## config.mk

```make
export PLATFORM = asap7
export DESIGN_NAME = fetch_unit
export DESIGN_NICKNAME = d
export VERILOG_FILES = /design/src/rtl/fetch_unit.sv
export SDC_FILE = /design/constraint.sdc
export NUM_CORES = 1
export LEC_CHECK = 0
export BUFFER_PORTS_ARGS = -buffer_cell BUFx4_ASAP7_75t_R
export CAP_MARGIN = 20
export CORE_ASPECT_RATIO = 1.2
export CORE_MARGIN = 0.75
export CORE_UTILIZATION = 51
export CORNER = WC
export DETAILED_ROUTE_END_ITERATION = 7
export PLACE_DENSITY = 0.79
export SETUP_SLACK_MARGIN = 2.0
export SLEW_MARGIN = 20
export SYNTH_ARGS = -nofsm -noshare
export SYNTH_HDL_FRONTEND = slang
export SYNTH_SLANG_ARGS = --single-unit
```

## constraint.sdc

```tcl
# times in ps, capacitances in fF
create_clock -name clk -period 525 [get_ports clk]
set_clock_uncertainty 5 [all_clocks]
set_input_delay 78.75 -clock clk [delete_from_list [all_inputs] [get_ports clk]]
set_output_delay 78.75 -clock clk [all_outputs]
set_load 1 [all_outputs]
```

## src/rtl/fetch_unit.sv

```systemverilog
// fetch_unit: instruction fetch front end with a 2-entry {pc, instr} queue.
// Keeps at most one instruction-memory request outstanding and reserves a
// queue slot for it at issue time. Redirects flush the queue and retarget
// fetch; an in-flight response belonging to the old path is dropped.
// Optional build macro: FETCH_BYPASS_EN -- when defined, a response arriving
// while the queue is empty is presented to decode in the same cycle.
module fetch_unit #(
    parameter logic [31:0] RESET_PC = 32'h0000_0000
) (
    input  logic        clk,
    input  logic        rst,
    output logic        imem_req,
    output logic [31:0] imem_addr,
    input  logic        imem_ack,
    input  logic [31:0] imem_rdata,
    input  logic        redirect_valid,
    input  logic [31:0] redirect_pc,
    input  logic        stall,
    output logic        if_valid,
    output logic [31:0] if_instr,
    output logic [31:0] if_pc,
    output logic [4:0]  if_opcode
);

    typedef enum logic [1:0] {
        IDLE = 2'd0,
        WAIT = 2'd1,
        DROP = 2'd2
    } state_t;

    state_t      state_reg, state_next;
    logic [31:0] fetch_pc_reg, fetch_pc_next;
    logic [1:0]  count_reg, count_next;
    logic        rd_ptr_reg, wr_ptr_reg;

    logic        fifo_empty;
    logic        ack_live;
    logic        bypass;
    logic        out_valid;
    logic        handshake;
    logic        fifo_pop;
    logic        fifo_push;
    logic        req_comb;
    logic [1:0]  occ_after_pop;
    logic [31:0] head_pc, head_instr;
    logic [31:0] out_pc, out_instr;
    logic        redirect_align_unused;

    // Low address bits of a redirect target are discarded (word alignment).
    assign redirect_align_unused = ^redirect_pc[1:0];

    assign fifo_empty = (count_reg == 2'd0);
    // A response only counts when it answers a live request.
    assign ack_live   = imem_ack && (state_reg == WAIT);

`ifdef FETCH_BYPASS_EN
    assign bypass = ack_live && fifo_empty && !redirect_valid;
`else
    assign bypass = 1'b0;
`endif

    assign out_valid = !fifo_empty || bypass;
    assign handshake = out_valid && !stall;
    assign fifo_pop  = handshake && !fifo_empty;
    // A bypassed word that decode takes immediately never enters the queue.
    assign fifo_push = ack_live && !redirect_valid && !(bypass && !stall);

    assign occ_after_pop = count_reg - {1'b0, fifo_pop};
    assign count_next    = count_reg + {1'b0, fifo_push} - {1'b0, fifo_pop};

    // Queue storage: one register pair per slot, written at the write pointer.
    genvar gi;
    generate
        for (gi = 0; gi < 2; gi++) begin : g_entry
            logic [31:0] pc_reg;
            logic [31:0] instr_reg;
            logic        wr_sel;

            assign wr_sel = fifo_push && (wr_ptr_reg == 1'(gi));

            // Capture the returning word and its address into this slot.
            always_ff @(posedge clk) begin
                if (rst) begin
                    pc_reg    <= '0;
                    instr_reg <= '0;
                end else if (wr_sel) begin
                    pc_reg    <= fetch_pc_reg;
                    instr_reg <= imem_rdata;
                end
            end
        end
    endgenerate

    assign head_pc    = rd_ptr_reg ? g_entry[1].pc_reg    : g_entry[0].pc_reg;
    assign head_instr = rd_ptr_reg ? g_entry[1].instr_reg : g_entry[0].instr_reg;

    // Queue pointers and occupancy; a redirect empties the queue outright.
    always_ff @(posedge clk) begin
        if (rst || redirect_valid) begin
            count_reg  <= 2'd0;
            rd_ptr_reg <= 1'b0;
            wr_ptr_reg <= 1'b0;
        end else begin
            count_reg <= count_next;
            if (fifo_push) wr_ptr_reg <= ~wr_ptr_reg;
            if (fifo_pop)  rd_ptr_reg <= ~rd_ptr_reg;
        end
    end

    // Fetch state and fetch address registers.
    always_ff @(posedge clk) begin
        if (rst) begin
            state_reg    <= IDLE;
            fetch_pc_reg <= RESET_PC;
        end else begin
            state_reg    <= state_next;
            fetch_pc_reg <= fetch_pc_next;
        end
    end

    // Request issue, response tracking and fetch address sequencing.
    always_comb begin
        state_next    = state_reg;
        fetch_pc_next = fetch_pc_reg;
        req_comb      = 1'b0;
        case (state_reg)
            IDLE: begin
                // Issue only if a slot remains once this cycle's pop is counted.
                if (!redirect_valid && (occ_after_pop <= 2'd1)) begin
                    req_comb   = 1'b1;
                    state_next = WAIT;
                end
            end
            WAIT: begin
                req_comb = 1'b1;
                if (imem_ack) begin
                    if (redirect_valid) begin
                        state_next = IDLE;
                    end else begin
                        fetch_pc_next = fetch_pc_reg + 32'd4;
                        // Chain the next request when a slot is left for it.
                        state_next = (count_next <= 2'd1) ? WAIT : IDLE;
                    end
                end else if (redirect_valid) begin
                    state_next = DROP;
                end
            end
            DROP: begin
                // The stale response is swallowed here; a redirect arriving
                // with it only retargets fetch, since nothing else is in flight.
                if (imem_ack) state_next = IDLE;
            end
            default: state_next = IDLE;
        endcase
        if (redirect_valid) fetch_pc_next = {redirect_pc[31:2], 2'b00};
    end

    assign out_pc    = bypass ? fetch_pc_reg : head_pc;
    assign out_instr = bypass ? imem_rdata   : head_instr;

    assign imem_req  = !rst && req_comb;
    assign imem_addr = fetch_pc_reg;
    assign if_valid  = !rst && out_valid;
    assign if_pc     = rst ? 32'd0 : out_pc;
    assign if_instr  = rst ? 32'd0 : out_instr;
    assign if_opcode = if_instr[6:2];

endmodule

```

Word level (Yosys, flattened, before mapping). Cells that the tools add are included.

Bits of input ports: 69. Register bits: 166.

Reductions and logical operators: 22. Add/subtract/negate cells: 4. Magnitude comparators: 2. Eq/ne operators: 5. Bitwise logic cells: 2. Mux-type cells: 16.

Operators with widths (number): 2-to-1 mux 32 bit (7); adder 32 x 3 -> 32 bit, second input constant (1); logical AND 1 bit (9); 2-to-1 mux 2 bit (4); one-hot mux 2 bit (3 select lines) (1); <= comparator 2 x 1 -> 1 bit, second input constant (2); logical NOT 1 bit (4); logical NOT 2 bit (2); inequality test 2 bit, second input constant (2); AND reduction 2 bit (2); nonzero test 2 bit (2); subtractor 2 x 1 -> 2 bit (2); 2-to-1 mux 1 bit (3); inequality test 3 bit, second input constant (1); AND reduction 3 bit (1); adder 2 x 1 -> 2 bit (1); == test 2 x 1 -> 1 bit, second input constant (1); == test 2 bit, second input constant (1); inverter 1 bit (2); one-hot mux 1 bit (2 select lines) (1); OR reduction 2 bit (1); logical OR 1 bit (1).

Longest topological paths before layout. Gate-level depths: netlist of run 1.

Word-level depth: 10. Depth in mapped cells: 8. Depth with buffers taken out: 4.

Worst setup path after synthesis of run 1. No wires, ideal clock.

Path kind: register -> register. Start point: register fetch_pc_reg[3], in the netlist imem_addr[3]. End point: register fetch_pc_reg[29], in the netlist imem_addr[29]. Slack: 87.4 ps. Setup time: 27.6 ps. Data arrival time: 405.0 ps. Path buffers: 3. Cell stages (with the launch flop): 8. Cell sequence: DFFHQNx1 > OR5x1 > BUFx6f > OR4x1 > BUFx6f > OAI21x1 > AO32x1 > BUFx2.

Word-level cells in the longest chain between the ends: 4.

Ends and longest elaborated chain: start, declared (RTL line 32) `logic [31:0] fetch_pc_reg, fetch_pc_next;`; start signal, assigned (RTL line 117) `fetch_pc_reg <= fetch_pc_next;`; adder 32 x 3 -> 32 bit (RTL line 140) `fetch_pc_next = fetch_pc_reg + 32'd4;`; 2-to-1 mux 32 bit (RTL line 136) `if (imem_ack) begin`; 2-to-1 mux 32 bit (RTL line 126) `case (state_reg)`; 2-to-1 mux 32 bit (RTL line 155) `if (redirect_valid) fetch_pc_next = {redirect_pc[31:2], 2'b00};`.

Every way passes these cells. The select of a mux whose other input is x is not followed. A chain may end at the register's enable or synchronous reset.

Worst setup path after layout of run 1.
Start point: register rd_ptr_reg. End point: output if_pc[9].

Word-level cells in the longest chain between the ends: 2.

Ends and longest elaborated chain: start, declared (RTL line 34) `logic rd_ptr_reg, wr_ptr_reg;`; start signal, assigned (RTL line 106) `if (fifo_pop) rd_ptr_reg <= ~rd_ptr_reg;`; 2-to-1 mux 32 bit (RTL line 94) `assign head_pc = rd_ptr_reg ? g_entry[1].pc_reg : g_entry[0].pc_reg;`; 2-to-1 mux 32 bit (RTL line 164) `assign if_pc = rst ? 32'd0 : out_pc;`; end, declared (RTL line 21) `output logic [31:0] if_pc,`.

Every way passes these cells.

==> key figures, run 1 <==
Setup path
  – Worst path arrival time: 434 ps
  – WP buf/inv: 3
  – CP top delay family: buffers and inverters
  – Crit-path max FO: 14
  – Slowest-stage cell, CP: DFFHQNx3
  – Register-to-register path setup slack: 54 ps
  – Worst reg2reg path depth: 4
  – Crit start category: flip-flop
  – Critical path type: reg2out
  – Critical Path End Type: primary output
  – RR Startpoint: imem_addr[13]
  – WP data required: 441 ps
  – CP Cell Sequence: BUFx12f > BUFx5 > NAND2x1 > OA211x2 > BUFx4
  – Slowest stage delay, CP: 113 ps
  – RR Endpoint: imem_addr[21]

Routing
  – Antenna viol nets, final: 0
  – Routed len/inst: 2.06 um
  – M3 wire length: 1.29 mm
  – Via count: 9389
  – Vias per cell: 7.44
  – M4 wire length: 261 um
  – WL M2: 971 um
  – Drt first-iter violations: 301
  – Initial DRT Pass Iterations: 4
  – DRC Markers: 0
  – Routed Wire Length: 2.60 mm

Layout
  – Nets@finish: 1188
  – Finished Cell Area: 147 um2
  – Final instance count without filler cells: 1262
  – Filler Cells Inserted: 1342
  – P&R area growth vs syn: 7.37%
  – Most common cell after layout, fill and taps aside: OA211x2
  – Ratio of cells with drive above 1 in the final layout: 43.4%
  – Largest register FFs: 64
  – Most frequent cells in the layout: OA211x2 (193), NAND2x1 (189), BUFx4 (166)
  – # diodes: 0

Pwr
  – Pwr/cell area: 4470 mW/mm2
  – Max VDD drop: 2.15 mV
  – Leak pwr: 2200 nW
  – Total power: 0.000655 W

STA
  – Post-route setup slack: 7.32 ps
  – RSZ-0062 raised after global routing: true
  – Rel. slew slack: 17.7%
  – Final Hold Vio Count: 0
  – Final period util: 98.6%
  – Fin crit period: 518 ps
  – Peak Freq: 1930 MHz
  – Slew Limit Fails: 0
  – Min Hold Slack: 9.09 ps
  – Final Setup Violations: 0
  – Actual slew at the worst max-slew pin: 263 ps

Min path
  – Min-Delay Startpoint: imem_rdata[7]
  – Hold endpoint: g_entry[1].instr_reg[7]
  – Worst min path class: in2reg
  – WHS Path Cells: 2

Global route
  – Vias in the first global route: 8540
  – Largest net degree at the start of global routing: 84
  – First-pass GRT wire length: 4.13 mm
  – GRT Resource Usage Total: 9.84%
  – Grt ovf: 0

Placement
  – Port-buffer cells: 165
  – GPL Wtd Cong: 0.533
  – Dpl hpwl: 1.83 mm
  – Post-place setup slack: 60.0 ps
  – Inst Count DP: 1222
  – Placed cell area: 140 um2

Floorplanning
  – Die ar.: 319 um2
  – Initial Utilization: 51.4%
  – Ports: 172
  – Row count: 66
  – Horiz. Die Dim: 16.4 um
  – Die height: 19.4 um
  – Core footprint: 266 um2

Clocking
  – Num CTS Buffers: 17
  – CTS H-Tree Depth: 4
  – Root buffer cell: BUFx4
  – CTS tree: built
  – Max Buffers Root-to-Sink: 2
  – Clock transition at path regs: 24 ps
  – Clk sink count: 160
  – Skew-Pair Late Insertion Delay: 126 ps

Logic synthesis
  – Most used DFF post-synth: DFFHQNx1
  – Synth Area per Inst: 0.116 um2
  – Synthesized flop and latch total: 160
  – Cell variety after synth: 33
  – Synth warnings: 1
  – Post-Syn Instances: 1174
  – Seq/Total Area, Yosys: 34.2%
  – Mapped Area: 137 um2
  – Ys async rst share: 0%

Flow run
  – Max cap viols: 0

Status
  – Status: completed
[layout make-up]
class                   instances  area, um2  share of cell area (%)
tie cells                       4      0.175                   0.119
well taps                     132       3.85                    2.63
multi-input cells             610       63.5                    43.3
clock inverters                 5      0.437                   0.298
inverters                     111       4.90                    3.34
flip-flops and latches        160       46.7                    31.8
clock buffers                  25       5.03                    3.43
repair buffers                215       22.1                    15.0
[worst max-delay path by stage]
stage                 startpoint       endpoint  slack, ps  depth (start not counted)
floorplan           imem_addr[3]  imem_addr[29]         87                          7
global placement             rst   if_instr[23]         58                          5
detailed placement           rst   if_instr[23]         60                          5
CTS                   rd_ptr_reg       if_pc[9]          3                          5
global route          rd_ptr_reg       if_pc[9]         -7                          5
finish                rd_ptr_reg       if_pc[9]          7                          5
[routing by layer]
layer / GRT usage, % / share of wire (%) / vias to the layer above
M6: 0 / 0 / 0
M2: 23.0 / 37 / 5005
M3: 19.8 / 50 / 592
M1: - / - / 3689
M7: 0 / 0 / -
M5: 2.61 / 3.1 / 0
M4: 2.50 / 10 / 103
[cell usage after synthesis (3+ instances only)]
cell	number	area, um2
BUFx2	288	21.0
OA211x2	193	22.5
NAND2x1	189	16.5
DFFHQNx1	160	46.7
INVx1	111	4.86
AND3x1	29	2.54
OR4x1	27	2.76
OR3x1	26	2.27
AND2x2	19	1.66
NOR2x1	18	1.57
OA21x2	11	1.12
OR5x1	11	1.28
AO21x1	10	0.875
OR2x2	9	0.787
AO221x1	8	1.17
AO32x1	8	0.933
AOI21x1	8	0.933
NOR3x1	8	1.28
OAI21x1	8	0.933
AND5x1	6	0.700
OA31x2	5	1.09
AO22x1	4	0.525
AND4x1	3	0.306
BUFx6f	3	0.437
XNOR2x2	3	0.481
[repair_timing]
action	CTS	global route
hold endpoints to repair	6	0
pin swaps	0	0
setup buffers	4	1
hold buffers	5	0
setup endpoints to repair	67	41
gates resized for setup	1	0
[stage by stage]
stage / util (%) / TNS, ps
floorplan: - / 0
global placement: 52.8 / 0
detailed placement: 52.8 / 0
CTS: 55.2 / 0
global route: 55.2 / -121
finish: 55.2 / 0
[report_power, final]
part | internal [W] | switching (W) | total (W)
sequential | 0.000297 | 0.00000935 | 0.000307
clock | 0.000158 | 0.000107 | 0.000265
combinational | 0.0000451 | 0.0000364 | 0.0000831
[cell families after synthesis]
| kind of cell | Yosys count | synth area share (%) |
|---|---|---|
| flops | 160 | 34.2 |
| xor+xnor | 4 | 0.470 |
| compound gates | 260 | 22.7 |
| simple gates | 346 | 23.3 |
| buf+inv | 403 | 19.3 |
| other cells | 1 | 0.0320 |
[worst register-to-register path: stages, from the launching register on]
cell and delay, ps:
DFFHQNx1 110, OR5x1 87, OR4x1 132, OA211x2 79, AO221x1 47
No activity file was read; power rests on OpenSTA's default activity.
==> run 2, diff against run 1 <==
- BUFFER_PORTS_ARGS: -buffer_cell BUFx4_ASAP7_75t_R -> not set
- CTS_CLUSTER_DIAMETER: not set -> 50
- DONT_BUFFER_PORTS: not set -> 1
- PLACE_DENSITY: 0.79 -> 0.74
==> run 2 against run 1 <==
  * First-iteration DRC count down 1.7%
  * Wire length up 2.5%
  * Power decreased by 0.44%
  * Die area unchanged
  * Core utilization is 2.6 points lower
  * Non-clock buffer count fell by 31
  * Largest power group unchanged
  * Global-route usage is 0.20 points higher
  * Sequential power about the same
==> key figures, run 2 (synthesized netlist as in run 1, its figures left out) <==
Status
  – Status: completed (unchanged)

Min path
  – WHS Path Cells: 2 (unchanged)
  – Worst min path class: in2reg (unchanged)
  – Min-Delay Startpoint: rst (was imem_rdata[7])
  – Hold endpoint: state_reg[1] (was g_entry[1].instr_reg[7])

Setup path
  – Slowest stage delay, CP: 126 ps (was 113 ps)
  – RR Startpoint: state_reg[1] (was imem_addr[13])
  – RR Endpoint: g_entry[1].instr_reg[1] (was imem_addr[21])
  – Critical Path End Type: primary output (unchanged)
  – WP data required: 441 ps (about the same)
  – Critical path type: reg2out (unchanged)
  – Register-to-register path setup slack: 29 ps (was 54 ps)
  – Worst reg2reg path depth: 7 (was 4)
  – Crit-path max FO: 48 (was 14)
  – Slowest-stage cell, CP: DFFHQNx3 (unchanged)
  – Crit start category: flip-flop (unchanged)
  – CP Cell Sequence: BUFx10 > NAND2x1 > OA211x2 (was BUFx12f > BUFx5 > NAND2x1 > OA211x2 > BUFx4)
  – Worst path arrival time: 417 ps (was 434 ps)

STA
  – Rel. slew slack: 25.2% (was 17.7%)
  – Fin crit period: 501 ps (was 518 ps)
  – TNS Setup: 0 ps (unchanged)
  – RSZ-0062 raised after global routing: false (was true)
  – Actual slew at the worst max-slew pin: 239 ps (was 263 ps)
  – Final Setup Violations: 0 (unchanged)
  – Peak Freq: 2000 MHz (was 1930 MHz)
  – Slew Limit Fails: 0 (unchanged)
  – Final Hold Vio Count: 0 (unchanged)
  – Final period util: 95.4% (was 98.6%)

Placement
  – Dpl hpwl: 1.73 mm (was 1.83 mm)
  – Port-buffer cells: 0 (was 165)
  – GPL Wtd Cong: 0.534 (was 0.533)

Routing
  – Antenna viol nets, final: 0 (unchanged)
  – WL M2: 985 um (was 971 um)
  – Initial DRT Pass Iterations: 4 (unchanged)
  – M4 wire length: 276 um (was 261 um)
  – Via count: 9398 (was 9389)
  – Vias per cell: 7.62 (was 7.44)
  – Drt first-iter violations: 296 (was 301)
  – DRC Markers: 0 (unchanged)
  – Top Metal Used: M5 (unchanged)
  – Routed Wire Length: 2.67 mm (was 2.60 mm)
  – M3 wire length: 1.32 mm (was 1.29 mm)
  – Routed len/inst: 2.16 um (was 2.06 um)

Floorplanning
  – Die ar.: 319 um2 (unchanged)
  – Initial Utilization: 51.4% (unchanged)
  – Core footprint: 266 um2 (unchanged)
  – Ports: 172 (unchanged)
  – Die height: 19.4 um (unchanged)
  – Row count: 66 (unchanged)
  – Horiz. Die Dim: 16.4 um (unchanged)

Clocking
  – Skew-Pair Late Insertion Delay: 127 ps (was 126 ps)
  – Clk sink count: 160 (unchanged)
  – CTS H-Tree Depth: 4 (unchanged)
  – CTS tree: built (unchanged)
  – Num CTS Buffers: 17 (unchanged)
  – Root buffer cell: BUFx4 (unchanged)
  – Max Buffers Root-to-Sink: 2 (unchanged)
  – Clock transition at path regs: 26 ps (was 24 ps)

Global route
  – GRT Resource Usage Total: 10.0% (was 9.84%)
  – Grt ovf: 0 (unchanged)
  – Largest net degree at the start of global routing: 61 (was 84)
  – First-pass GRT wire length: 4.19 mm (was 4.13 mm)
  – Vias in the first global route: 8481 (was 8540)

Layout
  – Largest register FFs: 64 (unchanged)
  – P&R area growth vs syn: 2.30% (was 7.37%)
  – Most common cell after layout, fill and taps aside: OA211x2 (unchanged)
  – Ratio of cells with drive above 1 in the final layout: 42.0% (was 43.4%)
  – Nets@finish: 1157 (was 1188)
  – Most frequent cells in the layout: OA211x2 (193), NAND2x1 (189), BUFx2 (165) (was OA211x2 (193), NAND2x1 (189), BUFx4 (166))
  – Core Util, Final: 52.6% (was 55.2%)
  – # diodes: 0 (unchanged)

Pwr
  – Leak pwr: 1890 nW (was 2200 nW)
  – Max VDD drop: 1.95 mV (was 2.15 mV)
  – Pwr/cell area: 4670 mW/mm2 (was 4470 mW/mm2)

Flow run
  – Max cap viols: 0 (unchanged)
run 2: cell types whose count changed in the layout (fill, tap and decap cells not counted), sizes merged:
cell / change
BUF: -35
INV: +4
CKINVDC: +2
run 2: worst max-delay path by stage:
stage / start / to / slack, ps / cells after the start
after floorplan: imem_addr[3] / imem_addr[29] / 87 / 7
after global placement: imem_addr[3] / imem_addr[22] / 67 / 4
after detailed placement: state_reg[1] / g_entry[1].instr_reg[25] / 64 / 6
after CTS: rd_ptr_reg / if_pc[30] / 2 / 3
after global routing: rd_ptr_reg / if_instr[2] / 4 / 3
final: rd_ptr_reg / if_instr[19] / 24 / 3
run 2: where the power goes:
part	switching, W	internal, W
clock network	0.000119	0.000154
registers	0.00000973	0.000297
logic	0.0000354	0.0000358
run 2: layout make-up:
| type | count | area, um2 |
|---|---|---|
| repair buffers | 184 | 14.5 |
| inverters | 111 | 4.90 |
| tie cells | 4 | 0.175 |
| multi-input cells | 610 | 63.5 |
| clock buffers | 21 | 4.56 |
| well taps | 132 | 3.85 |
| fillers | 1297 | 126 |
| flip-flops and latches | 160 | 46.7 |
| clock inverters | 11 | 1.49 |
run 2: per-layer routing:
metal,up-vias,global-route usage [%]
M1,3629,-
M2,5040,23.5
M3,610,19.8
M4,119,3.28
M5,0,2.46
M6,0,0
M7,-,0
run 2: repair_timing:
action / in CTS / in global routing
setup buffers: 0 / 1
endpoints found under the hold margin: 97 / 12
resized for setup: 9 / 4
setup endpoints to repair: 65 / 63
hold buffers: 140 / 11
run 2: critical path: cells and delay by family, from the launching register on:
family | cells | cell delay [ps]
DFF | 1 | 126
buffers and inverters | 1 | 66
and+or+nand+nor | 1 | 37
AOI/OAI and AO/OA | 1 | 46
run 2: through the flow:
stage                     area [um2]  setup WS (ps)  power [W]  cells  hold slack, ps
after global routing             140           4.39   0.000669   1233           0.658
after floorplan                  137           87.4   0.000377   1177            84.8
final                            140           24.0   0.000652   1233            7.18
after detailed placement         122           64.3   0.000373   1049            68.5
after CTS                        139           2.04   0.000653   1221          0.0620
after global placement           122           67.2   0.000372   1049            67.9
==> run 3, diff against run 2 <==
- CTS_BUF_LIST: not set -> BUFx2_ASAP7_75t_R BUFx4_ASAP7_75t_R BUFx8_ASAP7_75t_R
==> run 3 against run 2 <==
  * Combinational power down 2.9%
  * Clock-buffer cell count down 3
  * Critical path depth unchanged
  * Flip-flop and latch count unchanged
  * Global-route usage down 0.24 points
  * Wire length down 0.98%
  * Clock power down 21%
  * Die area unchanged
  * Cell area down 2.6%
  * Largest cell class unchanged
  * First-iteration DRC count down 8.4%
  * Non-clock buffer count down 32
==> key figures, run 3 (synthesized netlist as in run 1, its figures left out) <==
Setup path
  – Critical Path End Type: primary output (unchanged)
  – Worst path arrival time: 422 ps (was 417 ps)
  – Slowest stage delay, CP: 127 ps (was 126 ps)
  – WP buf/inv: 1 (unchanged)
  – Register-to-register path setup slack: 28 ps (was 29 ps)
  – Worst reg2reg path depth: 7 (unchanged)
  – Critical path type: reg2out (unchanged)
  – RR Startpoint: state_reg[1] (unchanged)
  – CP top delay family: flip-flops (unchanged)
  – CP startpoint: rd_ptr_reg (unchanged)
  – WP data required: 441 ps (about the same)
  – Crit start category: flip-flop (unchanged)
  – CP Cell Sequence: BUFx10 > NAND2x1 > OA211x2 (unchanged)
  – Slowest-stage cell, CP: DFFHQNx3 (unchanged)
  – Critical path depth in cells: 3 (unchanged)
  – Crit-path max FO: 48 (unchanged)

Pwr
  – Sequential fraction of design power: 51.8% (was 47.0%)
  – Clock share of power: 36.3% (was 41.8%)
  – Leak pwr: 1790 nW (was 1890 nW)
  – Max VDD drop: 1.74 mV (was 1.95 mV)
  – Logic pwr share: 11.9% (was 11.1%)
  – Internal: 0.000431 W (was 0.000486 W)
  – Sw frac: 26.9% (was 25.2%)
  – Total power: 0.000592 W (was 0.000652 W)
  – Net switching power: 0.000159 W (was 0.000164 W)
  – Pwr/cell area: 4350 mW/mm2 (was 4670 mW/mm2)

Layout
  – Most frequent cells in the layout: OA211x2 (193), NAND2x1 (189), DFFHQNx1 (158) (was OA211x2 (193), NAND2x1 (189), BUFx2 (165))
  – Final instance count without filler cells: 1201 (was 1233)
  – Most common cell after layout, fill and taps aside: OA211x2 (unchanged)
  – # diodes: 0 (unchanged)
  – Nets@finish: 1125 (was 1157)
  – Filler Cells Inserted: 1293 (was 1297)
  – P&R area growth vs syn: -0.363% (was 2.30%)
  – Ratio of cells with drive above 1 in the final layout: 40.2% (was 42.0%)
  – Largest register FFs: 64 (unchanged)
  – Finished Cell Area: 136 um2 (was 140 um2)

STA
  – Rel. slew slack: 35.5% (was 25.2%)
  – Fin crit period: 506 ps (was 501 ps)
  – Final period util: 96.3% (was 95.4%)
  – RSZ-0062 raised after global routing: false (unchanged)
  – Slew Limit Fails: 0 (unchanged)
  – Min Hold Slack: 10.1 ps (was 7.18 ps)
  – Final Setup Violations: 0 (unchanged)
  – Peak Freq: 1980 MHz (was 2000 MHz)
  – TNS Setup: 0 ps (unchanged)
  – Final Hold Vio Count: 0 (unchanged)
  – Actual slew at the worst max-slew pin: 207 ps (was 239 ps)

Placement
  – GPL Wtd Cong: 0.534 (unchanged)
  – Dpl hpwl: 1.73 mm (unchanged)
  – Port-buffer cells: 0 (unchanged)
  – Inst Count DP: 1049 (unchanged)
  – Placed cell area: 122 um2 (unchanged)

Min path
  – WHS Path Cells: 2 (unchanged)
  – Min-Delay Startpoint: redirect_valid (was rst)
  – Worst min path class: in2reg (unchanged)

Clocking
  – Skew-Pair Late Insertion Delay: 119 ps (was 127 ps)
  – Max Buffers Root-to-Sink: 2 (unchanged)
  – Num CTS Buffers: 17 (unchanged)
  – Clk sink count: 160 (unchanged)
  – Clock transition at path regs: 28 ps (was 26 ps)
  – CTS tree: built (unchanged)
  – CTS H-Tree Depth: 4 (unchanged)
  – Root buffer cell: BUFx4 (unchanged)

Global route
  – Top Usage Layer GRT: M2 (unchanged)
  – Grt ovf: 0 (unchanged)
  – GRT Resource Usage Total: 9.81% (was 10.0%)
  – Vias in the first global route: 8119 (was 8481)
  – First-pass GRT wire length: 4.08 mm (was 4.19 mm)
  – M2 Track Usage GR: 23.2% (was 23.5%)
  – Largest net degree at the start of global routing: 61 (unchanged)
  – Grt M4 use: 3.42% (was 3.28%)
  – M3 usage: 19.0% (was 19.8%)

Floorplanning
  – Row count: 66 (unchanged)
  – Die ar.: 319 um2 (unchanged)
  – Die height: 19.4 um (unchanged)
  – Ports: 172 (unchanged)
  – Initial Utilization: 51.4% (unchanged)
  – Horiz. Die Dim: 16.4 um (unchanged)
  – Core footprint: 266 um2 (unchanged)

Routing
  – Vias per cell: 7.70 (was 7.62)
  – Antenna viol nets, final: 0 (unchanged)
  – DRC Markers: 0 (unchanged)
  – Initial DRT Pass Iterations: 4 (unchanged)
  – Routed len/inst: 2.20 um (was 2.16 um)
  – Drt first-iter violations: 271 (was 296)
  – Via count: 9250 (was 9398)
  – Routed Wire Length: 2.64 mm (was 2.67 mm)

Status
  – Status: completed (unchanged)

Flow run
  – Max cap viols: 0 (unchanged)
[run 3: cell types whose count changed in the layout (fill, tap and decap cells not counted), sizes merged]
cell and change:
INV +3, BUF -35
[run 3: routing by layer]
metal	vias to the layer above	wire length, um	part of all wire, %
M1	3565	-	-
M4	115	283	11
M7	-	0	0
M2	4965	980	37
M6	0	0	0
M5	0	73	2.8
M3	605	1300	49
[run 3: what timing repair did]
| action | in CTS | in global routing |
|---|---|---|
| resized for setup | 4 | 6 |
| setup buffers | 0 | 1 |
| hold buffers | 80 | 39 |
| endpoints found under the setup margin | 63 | 61 |
| hold endpoints to repair | 95 | 66 |
[run 3: power by group through the flow]
stage / clock network [W] / registers, W / logic, W
floorplan: 0 / 0.000315 / 0.0000626
global placement: 0 / 0.000316 / 0.0000559
detailed placement: 0 / 0.000317 / 0.0000563
CTS: 0.000218 / 0.000306 / 0.0000664
global route: 0.000227 / 0.000307 / 0.0000742
finish: 0.000215 / 0.000306 / 0.0000704
[run 3: cell type report]
type,count,area [um2],share of cell area [%]
clock buffer,18,3.08,2.26
tie,4,0.175,0.129
inverter,111,4.90,3.60
clock inverter,14,1.72,1.26
sequential,160,46.7,34.3
multi-input combinational,610,63.5,46.7
timing repair buffer,152,12.2,8.94
tap,132,3.85,2.83
[run 3: final timing paths]
kind / end
setup / recovery: if_instr[3]
hold / removal: count_reg[0]
setup reg to reg: g_entry[1].instr_reg[1]
hold reg to reg: g_entry[1].instr_reg[10]
[run 3: per-stage QoR]
step                      util, %  setup WS (ps)
after floorplan                 -           87.4
after global placement       46.1           67.2
after detailed placement     46.1           64.3
after CTS                    50.1          -3.80
after global routing         51.2           2.22
final                        51.2           19.3
